==> config.mk <==
export PLATFORM = ihp-sg13g2
export DESIGN_NAME = pc_fetch_controller
export DESIGN_NICKNAME = d
export VERILOG_FILES = /design/src/rtl/pc_fetch_controller_pkg.sv /design/src/rtl/pc_fetch_controller_pc_next_mux.sv /design/src/rtl/pc_fetch_controller.sv
export SDC_FILE = /design/constraint.sdc
export NUM_CORES = 1
export LEC_CHECK = 0
export ABC_AREA = 1
export BUFFER_PORTS_ARGS = -buffer_cell sg13g2_buf_2
export CAP_MARGIN = 5
export CELL_PAD_IN_SITES_DETAIL_PLACEMENT = 1
export CELL_PAD_IN_SITES_GLOBAL_PLACEMENT = 1
export CORE_MARGIN = 20
export CORE_UTILIZATION = 40
export DETAILED_ROUTE_END_ITERATION = 10
export PLACE_DENSITY_LB_ADDON = 0.1
export REMOVE_ABC_BUFFERS = 1
export SLEW_MARGIN = 20
export SYNTH_ARGS = -nofsm -noshare
export SYNTH_HDL_FRONTEND = slang
export SYNTH_SLANG_ARGS = --single-unit
==> constraint.sdc <==
create_clock -name clk -period 2.75 [get_ports clk]
set_input_delay 0.4125 -clock clk [delete_from_list [all_inputs] [get_ports clk]]
set_output_delay 0.4125 -clock clk [all_outputs]
set_load 0.005 [all_outputs]
==> src/rtl/pc_fetch_controller_pkg.sv <==
// Shared definitions for the PC / instruction-fetch front end.
package pc_fetch_controller_pkg;

  localparam int unsigned ADDR_W_DEF   = 32;
  localparam logic [31:0] RESET_PC_DEF = 32'h0000_0000;
  localparam int unsigned PC_INC       = 4;

  typedef enum logic [1:0] {
    ST_IDLE  = 2'd0,
    ST_FETCH = 2'd1,
    ST_HOLD  = 2'd2,
    ST_DRAIN = 2'd3
  } fetch_state_e;

endpackage

==> src/rtl/pc_fetch_controller_pc_next_mux.sv <==
// Priority select of the next PC: branch > jump > hold > sequential.
// Redirect targets are word-aligned by clearing bits [1:0].
module pc_fetch_controller_pc_next_mux
  import pc_fetch_controller_pkg::*;
#(
  parameter int unsigned ADDR_W = ADDR_W_DEF
) (
  input  logic              i_branch_taken,
  input  logic [ADDR_W-1:0] i_branch_target,
  input  logic              i_jump,
  input  logic [ADDR_W-1:0] i_jump_target,
  input  logic              i_hold,
  input  logic [ADDR_W-1:0] i_hold_pc,
  input  logic [ADDR_W-1:0] i_seq_pc,
  output logic [ADDR_W-1:0] o_next_pc_c,
  output logic              o_redirect_c
);

  localparam logic [ADDR_W-1:0] ALIGN_MASK = ~ADDR_W'(3);

  always_comb begin
    o_next_pc_c  = i_seq_pc;
    o_redirect_c = 1'b0;
    if (i_branch_taken) begin
      o_next_pc_c  = i_branch_target & ALIGN_MASK;
      o_redirect_c = 1'b1;
    end else if (i_jump) begin
      o_next_pc_c  = i_jump_target & ALIGN_MASK;
      o_redirect_c = 1'b1;
    end else if (i_hold) begin
      o_next_pc_c  = i_hold_pc;
    end
  end

endmodule

==> src/rtl/pc_fetch_controller.sv <==
// PC register and req/ack instruction-fetch sequencer for the pipeline front end.
// A request, once raised, keeps its address until acked, even across redirects.
module pc_fetch_controller
  import pc_fetch_controller_pkg::*;
#(
  parameter int unsigned       ADDR_W   = ADDR_W_DEF,
  parameter logic [ADDR_W-1:0] RESET_PC = ADDR_W'(RESET_PC_DEF)
) (
  input  logic              clk,
  input  logic              rst,
  input  logic              stall,
  input  logic              branch_taken,
  input  logic [ADDR_W-1:0] branch_target,
  input  logic              jump,
  input  logic [ADDR_W-1:0] jump_target,
  output logic              imem_req,
  output logic [ADDR_W-1:0] imem_addr,
  input  logic              imem_ack,
  output logic              if_valid,
  output logic [ADDR_W-1:0] if_pc,
  output logic [ADDR_W-1:0] if_pc_plus4,
  output logic              flush,
  output logic [ADDR_W-1:0] pc
);

  fetch_state_e      r_state, w_state_n;
  logic [ADDR_W-1:0] r_pc, w_pc_n;
  logic [ADDR_W-1:0] r_fetch_addr, w_fetch_addr_n;
  logic [ADDR_W-1:0] r_if_pc, w_if_pc_n;
  logic [ADDR_W-1:0] r_if_pc_plus4, w_if_pc_plus4_n;
  logic              r_req, w_req_n;
  logic              r_if_valid, w_if_valid_n;
  logic              r_flush, w_flush_n;

  logic              w_branch, w_jump, w_seq_ok, w_redirect;
  logic [ADDR_W-1:0] w_seq_pc, w_next_pc;

  // Redirects are ignored while idling out of reset.
  assign w_branch = branch_taken & (r_state != ST_IDLE);
  assign w_jump   = jump & (r_state != ST_IDLE);
  assign w_seq_ok = ((r_state == ST_FETCH) & imem_ack) | (r_state == ST_HOLD);
  assign w_seq_pc = r_fetch_addr + ADDR_W'(PC_INC);

  pc_fetch_controller_pc_next_mux #(
    .ADDR_W (ADDR_W)
  ) u_pc_next_mux (
    .i_branch_taken  (w_branch),
    .i_branch_target (branch_target),
    .i_jump          (w_jump),
    .i_jump_target   (jump_target),
    .i_hold          (stall | ~w_seq_ok),
    .i_hold_pc       (r_pc),
    .i_seq_pc        (w_seq_pc),
    .o_next_pc_c     (w_next_pc),
    .o_redirect_c    (w_redirect)
  );

  always_comb begin
    w_state_n       = r_state;
    w_pc_n          = r_pc;
    w_fetch_addr_n  = r_fetch_addr;
    w_req_n         = r_req;
    w_if_valid_n    = 1'b0;
    w_if_pc_n       = r_if_pc;
    w_if_pc_plus4_n = r_if_pc_plus4;
    w_flush_n       = 1'b0;

    case (r_state)
      ST_IDLE: begin
        w_state_n      = ST_FETCH;
        w_req_n        = 1'b1;
        w_fetch_addr_n = r_pc;
      end
      ST_FETCH: begin
        w_pc_n    = w_next_pc;
        w_flush_n = w_redirect;
        if (imem_ack) begin
          if (!w_redirect && stall) begin
            w_state_n       = ST_HOLD;
            w_req_n         = 1'b0;
            w_if_valid_n    = 1'b1;
            w_if_pc_n       = r_fetch_addr;
            w_if_pc_plus4_n = w_seq_pc;
          end else begin
            w_fetch_addr_n = w_next_pc;
            w_req_n        = 1'b1;
            if (!w_redirect) begin
              w_if_valid_n    = 1'b1;
              w_if_pc_n       = r_fetch_addr;
              w_if_pc_plus4_n = w_seq_pc;
            end
          end
        end else if (w_redirect) begin
          w_state_n = ST_DRAIN;
        end
      end
      ST_HOLD: begin
        w_pc_n    = w_next_pc;
        w_flush_n = w_redirect;
        if (w_redirect || !stall) begin
          w_state_n      = ST_FETCH;
          w_req_n        = 1'b1;
          w_fetch_addr_n = w_next_pc;
        end else begin
          w_if_valid_n = 1'b1;
        end
      end
      ST_DRAIN: begin
        // Stale instruction is dropped on ack; the latest redirect target is fetched next.
        w_pc_n    = w_next_pc;
        w_flush_n = w_redirect;
        if (imem_ack) begin
          w_state_n      = ST_FETCH;
          w_fetch_addr_n = w_next_pc;
        end
      end
      default: begin
        w_state_n = ST_IDLE;
        w_req_n   = 1'b0;
      end
    endcase
  end

  always_ff @(posedge clk or negedge rst) begin
    if (!rst) begin
      r_state       <= ST_IDLE;
      r_pc          <= RESET_PC;
      r_fetch_addr  <= RESET_PC;
      r_req         <= 1'b0;
      r_if_valid    <= 1'b0;
      r_if_pc       <= '0;
      r_if_pc_plus4 <= '0;
      r_flush       <= 1'b0;
    end else begin
      r_state       <= w_state_n;
      r_pc          <= w_pc_n;
      r_fetch_addr  <= w_fetch_addr_n;
      r_req         <= w_req_n;
      r_if_valid    <= w_if_valid_n;
      r_if_pc       <= w_if_pc_n;
      r_if_pc_plus4 <= w_if_pc_plus4_n;
      r_flush       <= w_flush_n;
    end
  end

  assign imem_req    = r_req;
  assign imem_addr   = r_fetch_addr;
  assign if_valid    = r_if_valid;
  assign if_pc       = r_if_pc;
  assign if_pc_plus4 = r_if_pc_plus4;
  assign flush       = r_flush;
  assign pc          = r_pc;

endmodule
# After elaboration in Yosys (flattened, before gate mapping)
# Cells that the tools add are included.
# W data, S select, Z words.
[classes]
n_addsub = 1
n_eq_ne = 10
mux = 30
bitwise = 6
reduce_logical = 12
[op_table]
columns = ["operator", "n"]
rows = [
  ["$mux W32", 11],
  ["$pmux W32 S4", 1],
  ["$add A32 B3 Y32 const B", 1],
  ["$mux W1", 10],
  ["$mux W2", 5],
  ["$ne A2 B2 Y1 const B", 4],
  ["$pmux W2 S4", 1],
  ["$reduce_and A4 Y1", 2],
  ["$ne A3 B2 Y1 const B", 2],
  ["$reduce_and A3 Y1", 2],
  ["$eq A2 B2 Y1 const B", 2],
  ["$and A1 B1 Y1", 3],
  ["$pmux W1 S3", 1],
  ["$reduce_bool A3 Y1", 1],
  ["$reduce_or A3 Y1", 1],
  ["$eq A2 B1 Y1 const B", 1],
  ["$logic_not A1 Y1", 2],
  ["$logic_not A2 Y1", 1],
  ["$ne A2 B1 Y1 const B", 1],
  ["$or A1 B1 Y1", 2],
  ["$pmux W1 S2", 1],
  ["$reduce_bool A2 Y1", 1],
  ["$logic_and A1 B1 Y1", 1],
  ["$logic_or A1 B1 Y1", 1],
  ["$not A1 Y1", 1],
]
[word_totals]
register_bits = 133
in_bits = 70
output_inout_bits = 131
word_cells = 67

# Longest topological paths before layout
# Gate-level depths: netlist (run 1).
[depth]
depth_word = 11
depth_mapped = 19
ltp_nobuf = 18

# Modules after synthesis
# From an unflattened synthesis (run 1), not the netlist that was laid out.
[unflattened]
hier_cells = 780
hier_area_um2 = 12319.7
[modules_own_cells]
columns = ["module", "n_inst", "cells_each", "area_each_um2", "seq_area_each_um2"]
rows = [
  ["pc_fetch_controller", 1, 481, 9899.3, 6417.5],
  ["pc_fetch_controller_pc_next_mux", 1, 299, 2420.4, 0.0],
]

# Least setup slack after synthesis (run 1)
# OpenSTA, ideal clock, no wires.
[synth_timing]
kind = "reg-to-reg"
startpoint = "reg r_fetch_addr[2], in the netlist imem_addr[2]"
endpoint = "reg r_fetch_addr[28], in the netlist imem_addr[28]"
setup_time_ns = 0.118
t_arrival_ns = 2.292
required_time_ns = 2.632
path_slack_ns = 0.340
path_stages_with_launch = 17
path_buffers = 1
synth_period_minus_slack_ns = 2.410
path_cell_list = "dfrbpq_1 > nand2_2 > nor3_2 > nand4_1 > nor3_2 > nand4_1 > nor3_2 > nand4_1 > buf_4 > nor3_2 > nand4_1 > nor3_2 > xnor2_1 > nor2_1 > o21ai_1 > nand3_1 > nand2_1"
[synth_via]
elab_chain_cells = 7
word_cells_on_any_way = 9
classes_between = "1 x add/sub; 8 x mux"
[synth_lines]
columns = ["element", "line_no", "source"]
rows = [
  ["from (decl)", "pc_fetch_controller.sv:28", "logic [ADDR_W-1:0] r_fetch_addr, w_fetch_addr_n;"],
  ["from (signal assigned)", "pc_fetch_controller.sv:137", "r_fetch_addr <= w_fetch_addr_n;"],
  ["$add A32 B3 Y32 *", "pc_fetch_controller.sv:42", "assign w_seq_pc = r_fetch_addr + ADDR_W'(PC_INC);"],
  ["$mux W32 *", "pc_fetch_controller_pc_next_mux.sv:30", "end else if (i_hold) begin"],
  ["$mux W32 *", "pc_fetch_controller_pc_next_mux.sv:27", "end else if (i_jump) begin"],
  ["$mux W32 *", "pc_fetch_controller_pc_next_mux.sv:24", "if (i_branch_taken) begin"],
  ["$mux W32", "pc_fetch_controller.sv:78", "if (!w_redirect && stall) begin"],
  ["$mux W32", "pc_fetch_controller.sv:77", "if (imem_ack) begin"],
  ["$pmux W32 S4 *", "pc_fetch_controller.sv:68", "case (r_state)"],
]
# Mark *: on every way between the ends. The rest lies on a longest branch, timed or not. The select of a mux whose other input is x is not followed.
# A chain may end at the register's enable or synchronous reset.

# Final worst setup path (run 1)
# Same ends and word-level chain as after synthesis.

==> summary.txt, run 1 <==
Setup path
  • Most used cell, CP: nor3_2
  • Top delay family on crit path: simple AND/OR/NAND/NOR gates
  • Crit Path Class: reg -> reg
  • Worst path max stage delay: 0.22 ns
  • Crit path DAT: 2.81 ns
  • Crit end category: flop
  • Worst path bufs/invs: 4
  • Slowest-stage cell, CP: dfrbpq_2
  • Critical Path Fanout Max: 7
  • Cells along the critical path: nand2_2 -> nor3_2 -> nand4_1 -> buf_2 -> nor3_2 -> nand4_1 -> nor3_2 -> nand4_1 -> buf_4 -> nor3_2 -> nand4_1 -> buf_2 -> nor3_2 -> buf_8 -> xnor2_1 -> nor2_1 -> o21ai_1 -> nand3_1 -> nand2_1
  • WP data required: 3.00 ns
  • CP startpoint kind: flop

Drt
  • Highest Signal Layer: Metal4
  • WL final: 30300 µm
  • Via count: 5636
  • Metal2 WL: 16500 µm
  • Residual DRC: 0
  • Starting DRC count in detailed routing: 170
  • WL Metal4: 396 µm
  • WL/cell: 31.2 µm
  • Metal3 wire len: 13400 µm
  • Via/cell ratio: 5.81
  • Antenna Nets Post-Route: 0
  • Drt pass-1 iters: 4

Floorplan
  • IO Pins: 201
  • Rows: 43
  • Tap cells: 0
  • Die area: 42400 µm²
  • Initial Utilization: 0.409
  • Die Wd: 206 µm
  • CORE AREA: 26900 µm²
  • DIE HEIGHT: 206 µm

Timing
  • Setup_tns: 0 ns
  • Max-fanout violation count: 1
  • F_max: 391 MHz
  • Final setup violation count: 0
  • Final Cycle Share: 0.931
  • Clock skew: 0.00549 ns
  • Slew @ Worst Pin: 0.383 ns
  • Slew HR: 0.847
  • Worst hold margin: 0.230 ns
  • Slew Limit Fails: 0
  • Final worst path period need: 2.56 ns
  • Final hold vios: 0

Yosys
  • Synth warnings: 1
  • Syn avg cell area: 16.4 µm²
  • Synth unique cells: 25
  • Part of the Yosys area used for sequential elements: 0.583
  • Post-Synthesis Cells: 673
  • Seq cells post-synth: 131
  • Post-Syn Area: 11000 µm²

Placed design
  • Detailed placement HPWL: 23900 µm
  • Placed Instances: 908
  • GP Congestion: 0.561
  • I/O Buffers: 196

Clocking
  • Clk pin slew, worst setup/hold paths: 0.02 ns
  • Clk root buf: buf_8
  • Post-CTS Hold Fix Bufs: 0
  • Bufs on Longest Clock Path: 3
  • Clk sinks: 131
  • CTS tree: built
  • H-Tree Depth: 5
  • Worst skew pair latency: 0.37 ns
  • CTS buffer count: 49

Final layout
  • Fin nets: 1039
  • Ratio of cells with drive above 1 in the final layout: 0.271
  • Non-filler instance count after layout: 970
  • Syn-to-layout area delta: 33.4%
  • N_diodes: 0

GRT
  • Largest net degree at the start of global routing: 17
  • Vias in the first global route: 6266
  • Total Routing Usage GR: 0.0960
  • First-pass GRT wire length: 45900 µm
  • Initial antenna violation count: 0
  • GRT overflow: 0

Min path
  • Worst Hold Class: in -> reg

Outcome
  • Status: complete, but fails checks
  • Failing checks: max-fanout violations

Pwr
  • Leakage: 775 nW
  • PD cells: 554 nW/µm²
  • Peak VDD IR: 3.80 mV

Flow run
  • Max Cap Violations: 0
-- worst paths after layout --
| path | from | end | slack, ns | cells after the start |
|---|---|---|---|---|
| setup / recovery | imem_addr[2]$_DFFE_PN0P_ | imem_addr[28]$_DFFE_PN0P_ | 0.19 | 19 |
| hold / removal | stall | imem_req$_DFFE_PN0P_ | 0.23 | 2 |
| setup reg to reg | imem_addr[2]$_DFFE_PN0P_ | imem_addr[28]$_DFFE_PN0P_ | 0.19 | 19 |
| hold reg to reg | if_pc[2]$_DFFE_PN0P_ | if_pc[2]$_DFFE_PN0P_ | 0.29 | 2 |
| max in group asynchronous | rst | imem_addr[19]$_DFFE_PN0P_ | 1.68 | 4 |
| min in group asynchronous | rst | pc[11]$_DFFE_PN0P_ | 0.31 | 1 |
-- sequential cells by signal, indices dropped and copies added, names as in the netlist --
signal / flops
if_pc: 32
imem_addr: 32
pc: 32
if_pc_plus4: 30
r_state: 2
flush: 1
if_valid: 1
imem_req: 1
-- cells by family (layout without fill, tap and decap cells) --
logic type      after synthesis  count (layout)  synth area share
compound gates              199             199             0.168
xor+xnor                     15              15            0.0198
buf+inv                     119             416            0.0669
flops                       131             131             0.583
mux                           9               9            0.0152
simple gates                200             200             0.147
-- power breakdown --
group          internal [W]  total [W]  switching, W
combinational      0.000790    0.00177      0.000978
sequential          0.00357    0.00393      0.000363
clock               0.00172    0.00244      0.000717
total               0.00609    0.00814       0.00206
-- repair_timing --
| action | CTS | global route |
|---|---|---|
| pin swaps | 2 | 8 |
| gates resized for setup | 0 | 1 |
| endpoints found under the hold margin | 0 | 0 |
| setup buffers | 2 | 8 |
| setup endpoints to repair | 8 | 15 |
-- synth_stat cells --
library cell,n,share of area
a21o_1,3,0.0035
mux2_2,2,0.0036
nor3_1,2,0.0016
mux2_1,7,0.012
buf_4,1,0.0013
nor2b_1,3,0.0025
nand4_1,5,0.0049
nand3b_1,2,0.0023
inv_1,75,0.037
a21oi_1,114,0.094
a22oi_1,22,0.022
nand3_1,19,0.016
nand2_2,1,0.00099
nand2_1,74,0.049
buf_1,40,0.026
nor2_1,65,0.043
buf_2,1,0.00082
nor4_1,1,0.00099
inv_2,2,0.0013
dfrbpq_1,131,0.58
nand2b_1,13,0.011
o21ai_1,60,0.049
and2_1,10,0.0082
nor3_2,5,0.0074
xnor2_1,15,0.020
-- layer usage --
layer / track usage / vias to the layer above
Metal5: 0 / -
Metal1: - / 2932
Metal3: 0.151 / 69
Metal2: 0.244 / 2635
Metal4: 0 / 0
-- cells in the final DEF (no fill, tap or decap), drive strengths merged --
master	netlist	final
nand3	19	19
nor3	7	7
o21ai	60	60
dfrbpq	131	131
a21o	3	3
nor2	65	65
mux2	9	9
and2	10	10
nand3b	2	2
buf	42	336
xnor2	15	15
nand2	75	75
inv	77	80
a21oi	114	114
a22oi	22	22
nor4	1	1
nor2b	3	3
nand4	5	5
nand2b	13	13
-- metrics by stage --
step	setup WS (ns)	instance area (µm²)	utilization	power, W
final	0.190	14700	0.546	0.00814
after global routing	-0.0287	14700	0.546	0.00856
after CTS	0.0481	14600	0.544	0.00821
after detailed placement	-0.0810	13100	0.486	0.00574
after global placement	0.0319	13100	0.486	0.00568
after floorplan	-1.38	10700	-	0.00465
-- cell type report --
cell class	instances	area (µm²)
clock inverters	3	16.3
inverters	77	423
clock buffers	49	1500
repair buffers	287	2470
flip-flops and latches	131	6420
fillers	1830	12200
multi-input cells	423	3860
Note: power is estimated with default switching activity, not from simulation.
==> run 2: changes to the inputs <==
ABC_AREA = 0   (was 1)
CORE_UTILIZATION = 42   (was 40)
==> summary.txt, run 2 <==
Final layout
  • Layout Utilization: 0.544 (-0.00192)
  • Fin nets: 1118 (+7.6%)
  • Ratio of cells with drive above 1 in the final layout: 0.243 (-0.0280)
  • Fill cells: 2005 (+9.6%)
  • Post-route cell area: 16200 µm² (+10%)
  • Syn-to-layout area delta: 25.2%
  • Commonest non-fill, non-tap cell in the layout: buf_2
  • N_diodes: 0 (unchanged)
  • Most frequent cells in the layout: 203 x buf_2, 131 x dfrbpq_1, 113 x o21ai_1, 84 x buf_1, 69 x nand2_1

Pwr
  • Tot Pwr: 0.00681 W (-16%)
  • Leakage: 855 nW (+10%)
  • PD cells: 421 nW/µm² (-24%)
  • Sequential share of power: 0.490 (+0.007)
  • Switching Power: 0.00148 W (-28%)
  • Peak VDD IR: 10.7 mV (+180%)
  • Clk pwr share: 0.361 (+0.061)
  • Sw Share: 0.217 (-0.0361)
  • P_int: 0.00533 W (-12%)
  • Comb pwr share: 0.149 (-0.068)

Floorplan
  • Die Wd: 215 µm (+4.6%)
  • DIE HEIGHT: 215 µm (+4.6%)
  • CORE AREA: 29700 µm² (+10%)
  • Rows: 45 (+4.7%)
  • Tap cells: 0 (unchanged)
  • Initial Utilization: 0.434 (+0.0252)
  • Die area: 46400 µm² (+9.3%)
  • IO Pins: 201 (unchanged)

Drt
  • WL final: 37500 µm (+24%)
  • Drt pass-1 iters: 4 (unchanged)
  • Metal3 wire len: 17200 µm (+28%)
  • WL/cell: 35.7 µm (+14%)
  • Starting DRC count in detailed routing: 314 (+85%)
  • WL Metal4: 1240 µm (+210%)
  • Via count: 6809 (+21%)
  • Metal2 WL: 19100 µm (+16%)
  • Antenna Nets Post-Route: 0 (unchanged)
  • Via/cell ratio: 6.49 (+12%)
  • Residual DRC: 0 (unchanged)

Setup path
  • Crit path DAT: 2.27 ns (-0.54 ns)
  • Critical Path Fanout Max: 8 (+1)
  • Reg2reg path depth: 6 (-13)
  • Crit Path Class: reg -> reg
  • CP startpoint kind: flop
  • Crit end category: flop
  • WP data required: 2.99 ns (about the same)

Yosys
  • Yosys top cell by area: dfrbpq_1
  • Top-area cell type share of the netlist area: 0.497 (-0.0856)
  • Area fraction in compound gates after synthesis: 0.169 (+0.000705)
  • Part of the Yosys area used for sequential elements: 0.497 (-0.0856)
  • Post-Syn Area: 12900 µm² (+17%)
  • Area contributors post-synth: dfrbpq_1 50%, o21ai_1 7.9%, mux2_1 5.3%, nand2_1 3.9%, buf_1 3.2%
  • Mux cell area share after synthesis: 0.0534 (+0.0383)
  • Post-Synthesis Cells: 792 (+18%)
  • Simple-Gate Fraction of Synth Area: 0.181 (+0.0338)
  • Post-synthesis xor/xnor area fraction: 0.0247 (+0.00497)
  • Top-count cell post-synth: dfrbpq_1
  • Synth Flop Type: dfrbpq_1
  • Synth unique cells: 31 (+24%)
  • Largest family of logic cells by synthesized area: simple AND/OR/NAND/NOR gates
  • Seq cells post-synth: 131 (unchanged)
  • Synth warnings: 1 (unchanged)
  • Syn avg cell area: 16.3 µm² (-0.40%)
  • Synth cell count leaders: 131 x dfrbpq_1, 113 x o21ai_1, 69 x nand2_1

Clocking
  • H-Tree Depth: 5 (unchanged)
  • Post-CTS Hold Fix Bufs: 0 (unchanged)
  • Clk pin slew, worst setup/hold paths: 0.03 ns (about the same)
  • Clk root buf: buf_8
  • CTS buffer count: 49 (unchanged)
  • CTS tree: built
  • Worst skew pair latency: 0.37 ns (about the same)
  • Clk sinks: 131 (unchanged)
  • Bufs on Longest Clock Path: 3 (unchanged)
  • Post_cts resized: 0 (unchanged)
  • Post-CTS Setup Inserts: 0 (-2)

GRT
  • Initial antenna violation count: 0 (unchanged)
  • Vias in the first global route: 7321 (+17%)
  • First-pass GRT wire length: 55700 µm (+22%)
  • Total Routing Usage GR: 0.107 (+0.0111)
  • Largest net degree at the start of global routing: 17 (unchanged)
  • GRT overflow: 0 (unchanged)

Placed design
  • I/O Buffers: 196 (unchanged)
  • Detailed placement HPWL: 29400 µm (+23%)
  • Placed inst area: 14600 µm² (+12%)
  • GP Congestion: 0.559 (-0.36%)

Min path
  • WHS Path Cells: 3 (+1)
  • Worst Hold Class: in -> reg

Timing
  • RSZ-0062 raised after global routing: false
  • Final Cycle Share: 0.740 (-0.191)
  • Clock skew: 0.0110 ns (+0.00550 ns)
  • Max-fanout violation count: 1 (unchanged)
  • Worst hold margin: 0.256 ns (+0.0258 ns)
  • Slew Limit Fails: 0 (unchanged)
  • F_max: 492 MHz (+26%)
  • Final setup violation count: 0 (unchanged)
  • Final worst path period need: 2.03 ns (-0.526 ns)
  • Slew @ Worst Pin: 0.600 ns (+0.218 ns)
  • Final hold vios: 0 (unchanged)
  • Slew HR: 0.761 (-0.0867)
  • Setup_tns: 0 ns (unchanged)

Outcome
  • Failing checks: max-fanout violations
  • Status: complete, but fails checks

Flow run
  • Max Cap Violations: 0 (unchanged)
==> run 2: stage by stage <==
step	std cells	worst slack (ns)
5_1_grt	1049	0.503
2_1_floorplan	710	-0.680
3_5_place_dp	997	0.741
4_1_cts	1049	0.704
6_report	1049	0.716
3_3_place_gp	997	0.808
==> run 2: cell type report <==
cell class,instances,area [µm²],area share
multi-input cells,533,5530,0.342
clock inverters,3,16.3,0.00101
flip-flops and latches,131,6420,0.397
inverters,46,250,0.0155
clock buffers,49,1500,0.0930
repair buffers,287,2450,0.152
==> run 2: logic make-up after synthesis <==
| kind of cell | count (synthesis) |
|---|---|
| muxes | 38 |
| buffers and inverters | 128 |
| xor gates and xnor gates | 22 |
| AOI/OAI and AO/OA | 211 |
| and+or+nand+nor | 262 |
| DFF | 131 |
==> run 2: final timing paths <==
check / end / start / slack, ns
hold / removal: pc[14]$_DFFE_PN0P_ / branch_target[14] / 0.26
setup reg to reg: pc[16]$_DFFE_PN0P_ / imem_addr[3]$_DFFE_PN0P_ / 0.72
hold reg to reg: if_pc_plus4[3]$_DFFE_PN0P_ / if_pc_plus4[3]$_DFFE_PN0P_ / 0.28
setup / recovery: pc[16]$_DFFE_PN0P_ / imem_addr[3]$_DFFE_PN0P_ / 0.72
min in group asynchronous: r_state[1]$_DFFE_PN0P_ / rst / 0.44
max in group asynchronous: if_pc_plus4[30]$_DFFE_PN0P_ / rst / 1.60
==> run 2: routing by layer <==
| metal | up-vias | part of all wire | GRT usage |
|---|---|---|---|
| Metal2 | 3274 | 0.51 | 0.257 |
| Metal3 | 156 | 0.46 | 0.177 |
| Metal5 | - | 0 | 0 |
| Metal4 | 0 | 0.033 | 0.00269 |
| Metal1 | 3379 | - | - |
==> run 2: critical path, stage by stage, from the launching register on <==
cell	delay [ns]
dfrbpq_1	0.27
nand4_1	0.43
nor4_1	0.56
buf_1	0.27
nand2_1	0.13
xor2_1	0.14
o21ai_1	0.10
==> run 2: power by group through the flow <==
stage,sequential (W),clock (W),combinational [W]
after floorplan,0.00332,0,0.000408
after global placement,0.00333,0,0.00101
after detailed placement,0.00335,0,0.00103
after CTS,0.00334,0.00247,0.00104
after global routing,0.00338,0.00256,0.00113
final,0.00334,0.00246,0.00102
